[config.mk]
export PLATFORM = ihp-sg13g2
export DESIGN_NAME = core_seq_ctrl
export DESIGN_NICKNAME = d
export VERILOG_FILES = /design/src/rtl/core_seq_ctrl.sv
export SDC_FILE = /design/constraint.sdc
export NUM_CORES = 1
export LEC_CHECK = 0
export BUFFER_PORTS_ARGS = -buffer_cell sg13g2_buf_2
export CORE_MARGIN = 20
export CORE_UTILIZATION = 25
export DETAILED_ROUTE_END_ITERATION = 10
export PLACE_DENSITY = 0.49
export SKIP_LAST_GASP = 1
export SLEW_MARGIN = 15
export SYNTH_ARGS = -nofsm -noshare
export SYNTH_HDL_FRONTEND = slang
export SYNTH_SLANG_ARGS = --single-unit
[constraint.sdc]
create_clock -name clk -period 1.4 [get_ports clk]
set_clock_uncertainty 0.15 [all_clocks]
set_input_delay 0.28 -clock clk [delete_from_list [all_inputs] [get_ports clk]]
set_output_delay 0.28 -clock clk [all_outputs]
set_load 0.02 [all_outputs]
[src/rtl/core_seq_ctrl.sv]
// Multi-cycle sequencer for the RV32 NPC datapath: fetch, decode-flag capture, memory access,
// single-cycle write-back strobes, retire counting and terminal halt/bus-error stops.
module core_seq_ctrl #(
    parameter int unsigned TIMEOUT = 16,
    parameter int unsigned CNT_W   = 32
) (
    input  logic             clk,
    input  logic             rst_n,
    output logic             ifu_req_o,
    input  logic             ifu_ack_i,
    input  logic             ifu_err_i,
    output logic             inst_latch_o,
    input  logic             dec_w_en_i,
    input  logic             dec_w_csr_en_i,
    input  logic             dec_mem_rd_en_i,
    input  logic             dec_mem_wr_en_i,
    output logic             lsu_req_o,
    output logic             lsu_we_o,
    input  logic             lsu_ack_i,
    input  logic             lsu_err_i,
    output logic             gpr_we_o,
    output logic             csr_we_o,
    output logic             pc_we_o,
    input  logic             halt_req_i,
    output logic             halted_o,
    output logic             bus_err_o,
    output logic [2:0]       state_o,
    output logic             retire_o,
    output logic [CNT_W-1:0] retire_cnt_o
);

    localparam int unsigned TW = $clog2(TIMEOUT);
    localparam logic [TW-1:0] ToLast = TW'(TIMEOUT - 1);

    typedef enum logic [2:0] {
        StIdle   = 3'd0,
        StFetch  = 3'd1,
        StDecode = 3'd2,
        StExec   = 3'd3,
        StMem    = 3'd4,
        StWb     = 3'd5,
        StHalt   = 3'd6,
        StError  = 3'd7
    } state_e;

    state_e           state_q, state_d;
    logic [TW-1:0]    to_cnt_q, to_cnt_d;
    logic             w_en_q, w_en_d;
    logic             csr_en_q, csr_en_d;
    logic             rd_q, rd_d;
    logic             wr_q, wr_d;
    logic             halt_q, halt_d;
    logic [CNT_W-1:0] cnt_q, cnt_d;

    always_ff @(posedge clk or negedge rst_n) begin
        if (!rst_n) begin
            state_q  <= StIdle;
            to_cnt_q <= '0;
            w_en_q   <= 1'b0;
            csr_en_q <= 1'b0;
            rd_q     <= 1'b0;
            wr_q     <= 1'b0;
            halt_q   <= 1'b0;
            cnt_q    <= '0;
        end else begin
            state_q  <= state_d;
            to_cnt_q <= to_cnt_d;
            w_en_q   <= w_en_d;
            csr_en_q <= csr_en_d;
            rd_q     <= rd_d;
            wr_q     <= wr_d;
            halt_q   <= halt_d;
            cnt_q    <= cnt_d;
        end
    end

    always_comb begin
        state_d      = state_q;
        to_cnt_d     = to_cnt_q;
        w_en_d       = w_en_q;
        csr_en_d     = csr_en_q;
        rd_d         = rd_q;
        wr_d         = wr_q;
        cnt_d        = cnt_q;
        // Halt is only recorded here; it takes effect at the next write-back.
        halt_d       = halt_q | (halt_req_i && state_q != StHalt && state_q != StError);
        ifu_req_o    = 1'b0;
        inst_latch_o = 1'b0;
        lsu_req_o    = 1'b0;
        lsu_we_o     = 1'b0;
        gpr_we_o     = 1'b0;
        csr_we_o     = 1'b0;
        pc_we_o      = 1'b0;
        retire_o     = 1'b0;
        halted_o     = 1'b0;
        bus_err_o    = 1'b0;

        unique case (state_q)
            StIdle: begin
                to_cnt_d = '0;
                state_d  = StFetch;
            end
            StFetch: begin
                ifu_req_o = 1'b1;
                if (ifu_err_i) begin
                    state_d = StError;
                end else if (ifu_ack_i) begin
                    inst_latch_o = 1'b1;
                    state_d      = StDecode;
                end else if (to_cnt_q == ToLast) begin
                    state_d = StError;
                end else begin
                    to_cnt_d = to_cnt_q + 1'b1;
                end
            end
            StDecode: begin
                w_en_d   = dec_w_en_i;
                csr_en_d = dec_w_csr_en_i;
                rd_d     = dec_mem_rd_en_i;
                wr_d     = dec_mem_wr_en_i;
                state_d  = StExec;
            end
            StExec: begin
                to_cnt_d = '0;
                state_d  = (rd_q || wr_q) ? StMem : StWb;
            end
            StMem: begin
                lsu_req_o = 1'b1;
                lsu_we_o  = wr_q;
                if (lsu_err_i) begin
                    state_d = StError;
                end else if (lsu_ack_i) begin
                    state_d = StWb;
                end else if (to_cnt_q == ToLast) begin
                    state_d = StError;
                end else begin
                    to_cnt_d = to_cnt_q + 1'b1;
                end
            end
            StWb: begin
                pc_we_o  = 1'b1;
                retire_o = 1'b1;
                gpr_we_o = w_en_q;
                csr_we_o = csr_en_q;
                cnt_d    = cnt_q + 1'b1;
                to_cnt_d = '0;
                state_d  = (halt_q || halt_req_i) ? StHalt : StFetch;
            end
            StHalt:  halted_o = 1'b1;
            StError: bus_err_o = 1'b1;
            default: state_d = StIdle;
        endcase
    end

    assign state_o      = state_q;
    assign retire_cnt_o = cnt_q;

endmodule

[ihp-sg13g2_excerpts/config.mk]
# Excerpt of ihp-sg13g2/config.mk
# The design's config.mk overrides what is set with ?=.
export DONT_USE_CELLS += \
sg13g2_lgcp_1 \
sg13g2_sighold \
sg13g2_slgcp_1 \
sg13g2_dfrbp_2
export CORE_MARGIN ?= 17.5
export PLACE_DENSITY ?= 0.65
export MIN_ROUTING_LAYER    ?= Metal2
export MAX_ROUTING_LAYER    ?= Metal5
[ihp-sg13g2_excerpts/tech.lef]
# Excerpt of ihp-sg13g2/lef/sg13g2_tech.lef
LAYER Metal2
  TYPE ROUTING ;
  DIRECTION VERTICAL ;
  PITCH 0.48 ;
  WIDTH 0.20 ;
END Metal2
LAYER Metal3
  TYPE ROUTING ;
  DIRECTION HORIZONTAL ;
  PITCH 0.42 ;
  WIDTH 0.20 ;
END Metal3
LAYER Metal4
  TYPE ROUTING ;
  DIRECTION VERTICAL ;
  PITCH 0.48 ;
  WIDTH 0.20 ;
END Metal4
LAYER Metal5
  TYPE ROUTING ;
  DIRECTION HORIZONTAL ;
  PITCH 0.42 ;
  WIDTH 0.20 ;
END Metal5
# Excerpt of ihp-sg13g2/lef/sg13g2_stdcell.lef
SITE CoreSite
  CLASS CORE ;
  SIZE 0.48 BY 3.78 ;
END CoreSite
[ihp-sg13g2_excerpts/setRC.tcl]
# Excerpt of ihp-sg13g2/setRC.tcl
# Resistance in kohm and capacitance in pF, per um of wire. Final timing uses extracted values instead.
set_layer_rc -layer Metal2 -resistance 2.53519E-03 -capacitance 1.69121E-04
set_layer_rc -layer Metal3 -resistance 1.54329E-03 -capacitance 1.82832E-04
set_layer_rc -layer Metal4 -resistance 6.31424E-04 -capacitance 1.66454E-04
set_layer_rc -layer Metal5 -resistance 6.84051E-04 -capacitance 8.57431E-05
set_wire_rc -signal -resistance 2.07259E-03 -capacitance 1.73072E-04
set_wire_rc -clock -resistance 2.48603E-03 -capacitance 1.44812E-04
[ihp-sg13g2_excerpts/cells.lib]
/* Excerpt of the cell library that the flow read, with its values unchanged. It holds, for a
   selection of cell families, the type with the most total area after synthesis of run 1. It also
   covers part of the worst setup path after synthesis of run 1. Delay tables are given for some
   arcs of that path, cut to the rows and columns near its slews and loads. Where several tables fit
   an arc's edges, the slowest sets its delay; tables that set no delay on this path are left out.
   The other tables are samples, cut to their first index points. Other cells, attributes and tables
   are omitted. */
/* ihp-sg13g2/lib/sg13g2_stdcell_typ_1p20V_25C.lib */
library (sg13g2_stdcell_typ_1p20V_25C) {
  delay_model : table_lookup;
  capacitive_load_unit (1,pf);
  leakage_power_unit : "1pW";
  time_unit : "1ns";
  voltage_unit : "1V";
  input_threshold_pct_fall : 50;
  input_threshold_pct_rise : 50;
  nom_temperature : 25;
  nom_voltage : 1.2;
  output_threshold_pct_fall : 50;
  output_threshold_pct_rise : 50;
  slew_lower_threshold_pct_fall : 20;
  slew_lower_threshold_pct_rise : 20;
  slew_upper_threshold_pct_fall : 80;
  slew_upper_threshold_pct_rise : 80;
  operating_conditions (sg13g2_stdcell_typ_1p20V_25C) {
    process : 1;
    temperature : 25;
    voltage : 1.2;
  }
  power_lut_template (POWER_7x7ds1) {
    variable_1 : input_transition_time;
    variable_2 : total_output_net_capacitance;
  }
  lu_table_template (TIMING_DELAY_7x7ds1) {
    variable_1 : input_net_transition;
    variable_2 : total_output_net_capacitance;
  }
  power_lut_template (passive_POWER_7x1ds1) {
    variable_1 : input_transition_time;
  }
  cell (sg13g2_and4_1) {
    area : 14.5152;
    pin (X) {
      direction : "output";
      function : "(A*B*C*D)";
      max_capacitance : 0.3;
      timing () {
        related_pin : "A";
        timing_sense : positive_unate;
        timing_type : combinational;
        cell_rise (TIMING_DELAY_7x7ds1) {
          index_1 ("0.0966, 0.174");
          index_2 ("0.001, 0.0234");
          values ( \
            "0.14386, 0.227413", \
            "0.168425, 0.252895" \
          );
        }
      }
    }
    pin (A) {
      direction : "input";
      capacitance : 0.00236977;
    }
    pin (B) {
      direction : "input";
      capacitance : 0.00249579;
    }
    pin (C) {
      direction : "input";
      capacitance : 0.00249119;
    }
    pin (D) {
      direction : "input";
      capacitance : 0.00249915;
    }
  }
  cell (sg13g2_buf_4) {
    area : 14.5152;
    pin (X) {
      direction : "output";
      function : "A";
      max_capacitance : 1.2;
      timing () {
        related_pin : "A";
        timing_sense : positive_unate;
        timing_type : combinational;
        cell_rise (TIMING_DELAY_7x7ds1) {
          index_1 ("0.0186, 0.0966");
          index_2 ("0.001, 0.0936");
          values ( \
            "0.0708627, 0.146472", \
            "0.112562, 0.189354" \
          );
        }
      }
    }
    pin (A) {
      direction : "input";
      capacitance : 0.00370215;
    }
  }
  cell (sg13g2_dfrbpq_1) {
    area : 48.9888;
    cell_leakage_power : 510.516;
    pin (Q) {
      direction : "output";
      function : "IQ";
      max_capacitance : 0.3;
      timing () {
        related_pin : "CLK";
        timing_sense : non_unate;
        timing_type : rising_edge;
        cell_rise (TIMING_DELAY_7x7ds1) {
          index_1 ("0.0186, 0.0966");
          index_2 ("0.039, 0.0648");
          values ( \
            "0.264872, 0.336742", \
            "0.303134, 0.374646" \
          );
        }
      }
    }
    pin (CLK) {
      direction : "input";
      capacitance : 0.00276968;
      internal_power () {
        rise_power (passive_POWER_7x1ds1) {
          index_1 ("0.0186, 0.0966");
          values ( \
            "0.0110468, 0.0106605" \
          );
        }
      }
    }
    pin (D) {
      direction : "input";
      capacitance : 0.00141962;
    }
    pin (RESET_B) {
      direction : "input";
      capacitance : 0.00508666;
    }
    ff (IQ,IQN) {
      clear : "RESET_B'";
      clocked_on : "CLK";
      next_state : "D";
    }
  }
  cell (sg13g2_nand2_1) {
    area : 7.2576;
    cell_leakage_power : 81.2456;
    pin (Y) {
      direction : "output";
      function : "!(A*B)";
      max_capacitance : 0.3;
    }
    pin (A) {
      direction : "input";
      capacitance : 0.00288593;
    }
    pin (B) {
      direction : "input";
      capacitance : 0.00297812;
    }
  }
  cell (sg13g2_nand3_1) {
    area : 9.072;
    pin (Y) {
      direction : "output";
      function : "!(A*B*C)";
      max_capacitance : 0.3;
      timing () {
        related_pin : "C";
        timing_sense : negative_unate;
        timing_type : combinational;
        cell_fall (TIMING_DELAY_7x7ds1) {
          index_1 ("0.174, 0.3294");
          index_2 ("0.001, 0.0234, 0.039");
          values ( \
            "0.099889, 0.250183, 0.344842", \
            "0.123249, 0.295429, 0.395541" \
          );
        }
      }
    }
    pin (A) {
      direction : "input";
      capacitance : 0.00287977;
    }
    pin (B) {
      direction : "input";
      capacitance : 0.00300949;
    }
    pin (C) {
      direction : "input";
      capacitance : 0.00297917;
    }
  }
  cell (sg13g2_nor3_2) {
    area : 16.3296;
    pin (Y) {
      direction : "output";
      function : "!(A+B+C)";
      max_capacitance : 0.6;
      timing () {
        related_pin : "C";
        timing_sense : negative_unate;
        timing_type : combinational;
        cell_rise (TIMING_DELAY_7x7ds1) {
          index_1 ("0.0966, 0.174");
          index_2 ("0.001, 0.0468, 0.078");
          values ( \
            "0.0695274, 0.282839, 0.420789", \
            "0.0837911, 0.313448, 0.451341" \
          );
        }
      }
    }
    pin (A) {
      direction : "input";
      capacitance : 0.00575969;
    }
    pin (B) {
      direction : "input";
      capacitance : 0.0057518;
    }
    pin (C) {
      direction : "input";
      capacitance : 0.00557185;
    }
  }
  cell (sg13g2_xnor2_1) {
    area : 14.5152;
    cell_leakage_power : 194.767;
    pin (Y) {
      direction : "output";
      function : "!(A^B)";
      max_capacitance : 0.3;
      timing () {
        related_pin : "B";
        timing_sense : positive_unate;
        timing_type : combinational;
        when : "A";
        cell_fall (TIMING_DELAY_7x7ds1) {
          index_1 ("0.0186, 0.0966, 0.174");
          index_2 ("0.001, 0.0234, 0.039");
          values ( \
            "0.0719399, 0.16319, 0.226812", \
            "0.103958, 0.197621, 0.261463", \
            "0.124748, 0.219568, 0.283388" \
          );
        }
      }
      internal_power () {
        related_pin : "B";
        rise_power (POWER_7x7ds1) {
          index_1 ("0.0186, 0.0966, 0.174");
          index_2 ("0.001, 0.0234");
          values ( \
            "0.00795466, 0.0079216", \
            "0.00761747, 0.00777512", \
            "0.00762305, 0.00778906" \
          );
        }
      }
    }
    pin (A) {
      direction : "input";
      capacitance : 0.00562179;
    }
    pin (B) {
      direction : "input";
      capacitance : 0.00508831;
    }
  }
}
**Cells and area after synthesis of run 1, for the excerpt's cell types**

Instances and area:

| cell type | number | area (µm²) |
|---|---|---|
| dfrbpq_1 | 44 | 2,155.5 |
| xnor2_1 | 22 | 319.3 |
| nand2_1 | 18 | 130.6 |
| and4_1 | 5 | 72.6 |
| nand3_1 | 7 | 63.5 |
| nor3_2 | 1 | 16.3 |
| buf_4 | 1 | 14.5 |
| other types (23) | 106 | 1,110.3 |
| total | 204 | 3,882.7 |

**Worst setup path after synthesis of run 1, arc by arc**

OpenSTA, ideal clock, no wires.

- Path type: register to register
- Launch clock arrival: 0.0000 ns

Arc by arc:

| cell type | pins | edges | input slew (ns) | fanout | output load (pF) | arc delay (ns) | arrival at the output (ns) |
|---|---|---|---|---|---|---|---|
| dfrbpq_1 | CLK to Q | rise to rise | 0.0000 | 7 | 0.0412 | 0.2620 | 0.2620 |
| nand3_1 | C to Y | rise to fall | 0.1746 | 2 | 0.0110 | 0.1674 | 0.4294 |
| nor3_2 | C to Y | fall to rise | 0.1289 | 5 | 0.0158 | 0.1465 | 0.5759 |
| and4_1 | A to X | rise to rise | 0.1464 | 1 | 0.0039 | 0.1704 | 0.7463 |
| buf_4 | A to X | rise to rise | 0.0443 | 9 | 0.0301 | 0.1085 | 0.8548 |
| nand4_1 | D to Y | rise to fall | 0.0476 | 1 | 0.0051 | 0.1251 | 0.9799 |
| xnor2_1 | B to Y | fall to fall | 0.1129 | 1 | 0.0014 | 0.1101 | 1.0900 |

- Data arrival time: 1.0900 ns
- Data required time: 1.1253 ns
- Slack: 0.0353 ns

==> results of run 1 <==
-- what timing repair did --
| item | 4_1_cts | 5_1_grt |
|---|---|---|
| pin swaps | 1 | 4 |
| setup buffers | 4 | 2 |
| resized for setup | 8 | 9 |
| hold buffers | 0 | 0 |
| endpoints found under the hold margin | 0 | 0 |
| setup endpoints to repair | 10 | 14 |
-- critical path, stage by stage, from the launching register on --
cell and delay [ns]:
dfrbpq_2 0.20, buf_8 0.08, nand2b_2 0.05, buf_2 0.09, nor2_2 0.06, and2_1 0.09, buf_2 0.09
-- flip-flops by register name, indices dropped and copies added (netlist names) --
| register | flops |
|---|---|
| wr_q | 1 |
| csr_en_q | 1 |
| w_en_q | 1 |
| state_o | 3 |
| retire_cnt_o | 32 |
| halt_q | 1 |
| rd_q | 1 |
| to_cnt_q | 4 |
-- Yosys cell counts --
cell,number,share of area
a21o_1,2,0.0065
a21oi_1,6,0.014
a221oi_1,1,0.0037
a22oi_1,4,0.011
and2_1,8,0.019
and3_1,7,0.023
and4_1,5,0.019
buf_1,3,0.0056
buf_2,2,0.0047
buf_4,1,0.0037
buf_8,1,0.0061
dfrbpq_1,44,0.56
inv_1,7,0.0098
mux2_1,4,0.019
nand2_1,18,0.034
nand2b_1,3,0.0070
nand2b_2,1,0.0037
nand3_1,7,0.016
nand3b_1,2,0.0065
nand4_1,11,0.031
nor2_1,13,0.024
nor2b_1,4,0.0093
nor3_1,3,0.0070
nor3_2,1,0.0042
nor4_1,1,0.0028
nor4_2,1,0.0056
o21ai_1,9,0.021
or2_1,2,0.0047
xnor2_1,22,0.082
xor2_1,11,0.041
-- through the flow --
stage,power (W),cells
6_report,0.00225,309
3_3_place_gp,0.00174,291
5_1_grt,0.00232,309
2_1_floorplan,0.00170,204
3_5_place_dp,0.00174,291
4_1_cts,0.00228,308
-- layer usage --
| layer | global-route usage | part of all wire | vias to the layer above |
|---|---|---|---|
| Metal1 | - | - | 941 |
| Metal2 | 0.0926 | 0.53 | 731 |
| Metal3 | 0.0707 | 0.47 | 2 |
| Metal4 | 0 | 0.00064 | 0 |
| Metal5 | 0 | 0 | - |
-- kinds of logic after synthesis --
| logic type | Yosys count | synth area share |
|---|---|---|
| flops | 44 | 0.555 |
| compound gates | 22 | 0.0565 |
| xor+xnor | 33 | 0.123 |
| buf+inv | 14 | 0.0299 |
| mux | 4 | 0.0187 |
| simple gates | 87 | 0.216 |
-- cell type report --
cell class	instances	area share
Timing Repair Buffer	99	0.183
Sequential cell	44	0.442
Clock inverter	4	0.00445
Clock buffer	9	0.0267
Inverter	7	0.00780
Multi-Input combinational cell	146	0.336
-- worst max-delay path by stage --
stage	cells after the start	slack, ns	to
floorplan	6	0.04	retire_cnt_o[26]
global placement	6	0.05	retire_cnt_o[20]
detailed placement	6	0.03	retire_cnt_o[24]
CTS	5	-0.01	inst_latch_o
global route	6	-0.01	retire_cnt_o[24]
finish	6	0.07	lsu_we_o
-- power groups by stage --
| stage | logic, W | registers [W] | clock network (W) |
|---|---|---|---|
| after floorplan | 0.00000640 | 0.00170 | 0 |
| after global placement | 0.0000442 | 0.00170 | 0 |
| after detailed placement | 0.0000448 | 0.00170 | 0 |
| after CTS | 0.0000448 | 0.00168 | 0.000557 |
| after global routing | 0.0000485 | 0.00167 | 0.000595 |
| final | 0.0000436 | 0.00168 | 0.000528 |
==> results.json, run 1 <==
{
  "row_count": 32,
  "maxSlewViolCount": 0,
  "clk_path_buf_depth": 2,
  "syn_nets": 215,
  "start_util": 0.258,
  "setup_tns_ns": 0,
  "syn2layout_area_growth_pct": 25.9,
  "power.switching_w": 0.000310,
  "synth-seq-cells": 44,
  "placed_area_um2": 4630,
  "syn_inst": 204,
  "critPathRequiredTime_ns": 0.97,
  "antenna_found_initial": 0,
  "fp.dieH_um": 165,
  "die-area_um2": 27100,
  "rr_endpoint": "retire_cnt_o[24]",
  "port-buffer-count": 55,
  "cp-start-kind": "register",
  "dr.pass1.iters": 4,
  "fp.dieW_um": 165,
  "cts.clk_slew.worst_paths_ns": 0.04,
  "route.metal3.wl_mm": 3.67,
  "ff_latch_area_um2": 2160,
  "startpoint": "state_o[2]",
  "multi_input_area_um2": 1640,
  "rr_startpoint": "retire_cnt_o[16]",
  "hold-path-endpoint": "w_en_q",
  "hold_class": "in2reg",
  "rsz0062_at_grt": "true",
  "design.core.area_um2": 15000,
  "hold_depth": 2,
  "drtIter0Drc": 45,
  "ant_nets": 0,
  "min_period_ns": 1.33,
  "cap_violations": 0,
  "drc": 0,
  "hold_viol_final": 0,
  "avgViaCountPerCell": 5.42,
  "fanout_violations": 0,
  "grt_pass1_vias": 1864,
  "layout_common_cells": "61 x buf_2, 41 x dfrbpq_1, 33 x buf_1",
  "cts.sink_count": 44,
  "grt_max_degree": 9,
  "power.leakage_nw": 650,
  "grtUsageTotal": 0.0403,
  "regToRegSetupSlack_ns": 0.09,
  "clkPwrFrac": 0.235,
  "gp_congestion": 0.499,
  "wl_metal2_mm": 4.10,
  "hold_slack_ns": 0.0919,
  "vias": 1674,
  "p_per_area_nw_per_um2": 460,
  "drt_wl_total_mm": 7.78,
  "htree_levels": 3,
  "synth.distinct_cells": 30,
  "route.metal4.wl_um": 5,
  "slew_headroom": 0.909,
  "nFillCells": 1028,
  "ys_seq_area_frac": 0.555,
  "path_max_fanout": 8,
  "cts_made_buffers": 9,
  "io_pins": 56,
  "dp_slack_ns": 0.0294,
  "worstSetupEndpointType": "output pin",
  "syn_avg_cell_area_um2": 19.0,
  "syn_area_um2": 3880,
  "tightest_slew_ns": 0.228,
  "antennaDiodeCount": 0,
  "critical_path_class": "reg2out",
  "nNetsFinal": 318,
  "finalSetupViolCount": 0,
  "min_from": "dec_w_en_i",
  "vdd_drop_max_uv": 6080,
  "dpl.hpwl_mm": 6.14,
  "layout_setup_ws_ns": 0.0706,
  "p_sw_frac": 0.138,
  "wl_per_cell_um": 25.2,
  "internal_power_w": 0.00194,
  "utilization": 0.325,
  "cts_tree": "done",
  "clock_latency_ns": 0.23,
  "finalCritPeriodShare": 0.950,
  "final_common_cell": "buf_2",
  "grt_pass1_wl_mm": 12.0,
  "status": "complete, no violations",
  "final_area_um2": 4890,
  "grt-ovfl-total": 0,
  "worstRegToRegCells": 6,
  "seqPwrFrac": 0.746,
  "drive_gt1_frac": 0.291,
  "critical_path_arrival_ns": 0.90,
  "yosys_warnings": 1,
  "nWellTaps": 0,
  "cts_root_buf": "buf_4",
  "pwr-share-comb": 0.019,
  "fmax_mhz": 752
}
No activity file was read; power rests on OpenSTA's default activity.
==> run 2: changes to the inputs <==
--- a/config.mk
+++ b/config.mk
@@ -9,7 +9,6 @@
 export CORE_MARGIN = 20
 export CORE_UTILIZATION = 25
 export DETAILED_ROUTE_END_ITERATION = 10
-export PLACE_DENSITY = 0.49
 export SKIP_LAST_GASP = 1
 export SLEW_MARGIN = 15
 export SYNTH_ARGS = -nofsm -noshare
==> results.json, run 2 (same netlist as run 1, synthesis figures left out) <==
{
  "status": "complete, no violations",
  "critical_path.top_delay_family": "buffers and inverters",
  "hold_viol_final": 0,
  "dpl.hpwl_mm": 6.23,
  "path_max_fanout": 6,
  "cts_tree": "done",
  "layoutNonFillerInstCount": 317,
  "ant_nets": 0,
  "clock_latency_ns": 0.23,
  "nFillCells": 997,
  "slowest_stage": "dfrbpq_2",
  "layout_common_cells": "60 x buf_2, 40 x dfrbpq_1, 39 x buf_1",
  "layout_setup_ws_ns": 0.0312,
  "cts.clk_slew.worst_paths_ns": 0.05,
  "dp_slack_ns": 0.0376,
  "clk_path_buf_depth": 2,
  "rsz0062_at_grt": "true",
  "multi_input_area_um2": 1640,
  "avgViaCountPerCell": 5.68,
  "power.leakage_nw": 650,
  "seqPwrFrac": 0.748,
  "setup_tns_ns": 0,
  "critical_path_class": "reg2out",
  "cpMostUsedCell": "buf_2",
  "design.core.area_um2": 15000,
  "finalCritPeriodShare": 0.978,
  "min_period_ns": 1.37,
  "gp_congestion": 0.511,
  "maxSlewViolCount": 0,
  "antenna_found_initial": 0,
  "antennaDiodeCount": 0,
  "row_count": 32,
  "finalSetupViolCount": 0,
  "drtIter0Drc": 44,
  "p_sw_frac": 0.136,
  "vdd_drop_max_uv": 4880,
  "wl_per_cell_um": 25.3,
  "slowest_delay_ns": 0.22,
  "power_w": 0.00224,
  "fp.dieH_um": 165,
  "cp-start-kind": "register",
  "grt_pass1_wl_mm": 11.9,
  "worstSetupEndpointType": "output pin",
  "grt-ovfl-total": 0,
  "nNetsFinal": 326,
  "hold_class": "in2reg",
  "die-area_um2": 27100,
  "grtUsageTotal": 0.0401,
  "clkPwrFrac": 0.233,
  "cts.sink_count": 44,
  "critPathRequiredTime_ns": 0.97,
  "cap_violations": 0,
  "slew_headroom": 0.884,
  "power.switching_w": 0.000305,
  "io_pins": 56,
  "p_per_area_nw_per_um2": 449,
  "cp_cell_sequence": "buf_2, nand2b_1, nor4_2, buf_2",
  "critical_path_arrival_ns": 0.94,
  "syn2layout_area_growth_pct": 28.7,
  "ctsHoldBuffers": 0,
  "largest_reg_flops": 32,
  "nWellTaps": 0,
  "drive_gt1_frac": 0.293,
  "fanout_violations": 0,
  "tightest_slew_ns": 0.290,
  "fp.dieW_um": 165,
  "cts_root_buf": "buf_4",
  "cts_made_buffers": 9,
  "ff_latch_area_um2": 2160,
  "critPathBufInv": 2,
  "grt_pass1_vias": 1835,
  "vias": 1799,
  "start_util": 0.258,
  "placedCellCount": 290,
  "drt_wl_total_mm": 8.02,
  "dr.pass1.iters": 4,
  "internal_power_w": 0.00194,
  "pwr-share-comb": 0.019,
  "htree_levels": 3,
  "port-buffer-count": 55,
  "grt_max_degree": 9,
  "drc": 0,
  "fmax_mhz": 731,
  "hold_slack_ns": 0.0897,
  "final_common_cell": "buf_2"
}
## run 2: path summary, 6_finish.rpt
check,from,endpoint,slack (ns),depth (start not counted)
max,state_o[0],inst_latch_o,0.03,4
min,dec_w_en_i,w_en_q,0.09,2
max reg2reg,state_o[0],to_cnt_q[2],0.04,7
min reg2reg,retire_cnt_o[31],retire_cnt_o[31],0.13,1
max in group asynchronous,rst_n,retire_cnt_o[19],0.65,2
min in group asynchronous,rst_n,retire_cnt_o[0],0.14,1
## run 2: what timing repair did
item                                    CTS  global route
endpoints found under the setup margin   10            22
gates resized for setup                  11            15
setup buffers                             5            10
pin swaps                                 0            11
cloned                                    0             0
## run 2: final cells by class
cell class | instances | area share
multi-input combinational | 146 | 0.328
clock buffer | 9 | 0.0261
sequential | 44 | 0.433
clock inverter | 4 | 0.00436
timing repair buffer | 107 | 0.201
inverter | 7 | 0.00762
## run 2: power by group through the flow
stage	Sequential (W)	Combinational (W)	Clock, W
3_5_place_dp	0.00170	0.0000429	0
5_1_grt	0.00167	0.0000473	0.000602
3_3_place_gp	0.00170	0.0000422	0
2_1_floorplan	0.00170	0.00000640	0
4_1_cts	0.00168	0.0000429	0.000552
6_report	0.00168	0.0000428	0.000523
## run 2: per-layer routing
| layer | part of all wire | global-route usage | wire [µm] |
|---|---|---|---|
| Metal5 | 0.0024 | 0 | 19 |
| Metal4 | 0.011 | 0 | 90 |
| Metal3 | 0.46 | 0.0693 | 3710 |
| Metal2 | 0.52 | 0.0936 | 4190 |
## run 2: stage by stage
| stage | utilization | cell area (µm²) |
|---|---|---|
| floorplan | - | 3880 |
| global placement | 0.307 | 4620 |
| global route | 0.332 | 5000 |
| finish | 0.332 | 5000 |
| detailed placement | 0.307 | 4620 |
| CTS | 0.322 | 4840 |
==> run 3: changes to the inputs <==
--- a/config.mk
+++ b/config.mk
@@ -9,6 +9,7 @@
 export CORE_MARGIN = 20
 export CORE_UTILIZATION = 25
 export DETAILED_ROUTE_END_ITERATION = 10
+export SETUP_SLACK_MARGIN = 0.2
 export SKIP_LAST_GASP = 1
 export SLEW_MARGIN = 15
 export SYNTH_ARGS = -nofsm -noshare
==> constraint.sdc (replaced) <==
create_clock -name clk -period 1.45 [get_ports clk]
set_clock_uncertainty 0.15 [all_clocks]
set_input_delay 0.29 -clock clk [delete_from_list [all_inputs] [get_ports clk]]
set_output_delay 0.29 -clock clk [all_outputs]
set_load 0.02 [all_outputs]
==> results.json, run 3 (same netlist as run 1, synthesis figures left out) <==
{
  "status": "complete, no violations",
  "antenna_found_initial": 0,
  "cap_violations": 0,
  "dr.pass1.iters": 4,
  "largest_reg_flops": 32,
  "drt_wl_total_mm": 8.31,
  "fp.dieH_um": 165,
  "grt_pass1_wl_mm": 12.5,
  "design.core.area_um2": 15000,
  "dp_slack_ns": 0.0655,
  "path_max_fanout": 7,
  "cpMostUsedCell": "buf_2",
  "drc": 0,
  "layout_setup_ws_ns": 0.0644,
  "gp_congestion": 0.507,
  "die-area_um2": 27100,
  "p_per_area_nw_per_um2": 402,
  "start_util": 0.258,
  "vias": 1868,
  "critPathBufInv": 3,
  "ant_nets": 0,
  "setup_tns_ns": 0,
  "grtUsageTotal": 0.0421,
  "ctsHoldBuffers": 0,
  "htree_levels": 3,
  "slowest_delay_ns": 0.23,
  "clk_path_buf_depth": 2,
  "avgViaCountPerCell": 5.43,
  "cp_cell_sequence": "buf_8, nand2b_1, buf_2, nor4_2, buf_2",
  "finalCritPeriodShare": 0.956,
  "drtIter0Drc": 85,
  "dpl.hpwl_mm": 6.02,
  "finalSetupViolCount": 0,
  "cts_tree": "done",
  "row_count": 32,
  "clock_latency_ns": 0.23,
  "nFillCells": 957,
  "vdd_drop_max_uv": 9160,
  "cts_made_buffers": 9,
  "rsz0062_at_grt": "true",
  "cp-start-kind": "register",
  "maxSlewViolCount": 0,
  "final_common_cell": "buf_1",
  "final_area_um2": 5460,
  "io_pins": 56,
  "fanout_violations": 0,
  "min_period_ns": 1.39,
  "grt_max_degree": 9,
  "hold_class": "in2reg",
  "power.leakage_nw": 634,
  "grt_pass1_vias": 1941,
  "slowest_stage": "dfrbpq_2",
  "port-buffer-count": 55,
  "critical_path_arrival_ns": 0.95,
  "antennaDiodeCount": 0,
  "placed_area_um2": 4540,
  "layout_common_cells": "58 x buf_1, 56 x buf_2, 30 x dfrbpq_1",
  "slew_headroom": 0.906,
  "fmax_mhz": 722,
  "wl_per_cell_um": 24.2,
  "grt-ovfl-total": 0,
  "worstSetupEndpointType": "output pin",
  "nNetsFinal": 350,
  "cts_root_buf": "buf_4",
  "nWellTaps": 0,
  "fp.dieW_um": 165,
  "tightest_slew_ns": 0.234,
  "critical_path_class": "reg2out",
  "syn2layout_area_growth_pct": 40.6,
  "regToRegSetupSlack_ns": 0.08,
  "cts.sink_count": 44,
  "cts.clk_slew.worst_paths_ns": 0.05,
  "drive_gt1_frac": 0.369,
  "critical_path.top_delay_family": "buffers and inverters",
  "power_w": 0.00220,
  "critPathRequiredTime_ns": 1.01,
  "hold_viol_final": 0
}
run 3: changes by cell type in the layout (fill, tap and decap cells not counted), sizes merged:
cell / previous run / this run
buf: 116 / 143
run 3: final timing paths:
check	start	to	depth (start not counted)
min	dec_mem_wr_en_i	wr_q	2
max reg2reg	state_o[0]	to_cnt_q[1]	9
min reg2reg	retire_cnt_o[31]	retire_cnt_o[31]	1
max	state_o[0]	inst_latch_o	5
max in group asynchronous	rst_n	retire_cnt_o[7]	3
min in group asynchronous	rst_n	retire_cnt_o[18]	1
run 3: per-layer routing:
layer	routed length (µm)	part of all wire	vias up	GRT usage
Metal1	-	-	1012	-
Metal2	4370	0.53	820	0.104
Metal3	3770	0.45	36	0.0680
Metal4	173	0.021	0	0
Metal5	0	0	-	0
run 3: layout make-up:
class,count,area (µm²),area share
Multi-Input combinational cell,146,1690,0.310
Clock inverter,4,21.8,0.00399
Timing Repair Buffer,131,1370,0.251
Sequential cell,44,2180,0.400
Inverter,7,43.5,0.00798
Clock buffer,12,152,0.0279
run 3: repair_timing:
item / 4_1_cts / 5_1_grt
cloned: 0 / 0
pin swaps: 18 / 21
endpoints found under the setup margin: 33 / 45
gates resized for setup: 34 / 25
setup buffers: 37 / 14
run 3: metrics by stage:
step | utilization | hold slack (ns) | cells
after global placement | 0.302 | 0.122 | 277
after floorplan | - | 0.116 | 204
after global routing | 0.363 | 0.0636 | 344
after CTS | 0.344 | 0.0804 | 330
after detailed placement | 0.302 | 0.120 | 277
final | 0.363 | 0.0960 | 344
run 3: power by group:
group	switching, W	internal [W]	total [W]
sequential	0.00000194	0.00162	0.00162
clock	0.000276	0.000259	0.000536
combinational	0.0000245	0.0000155	0.0000401
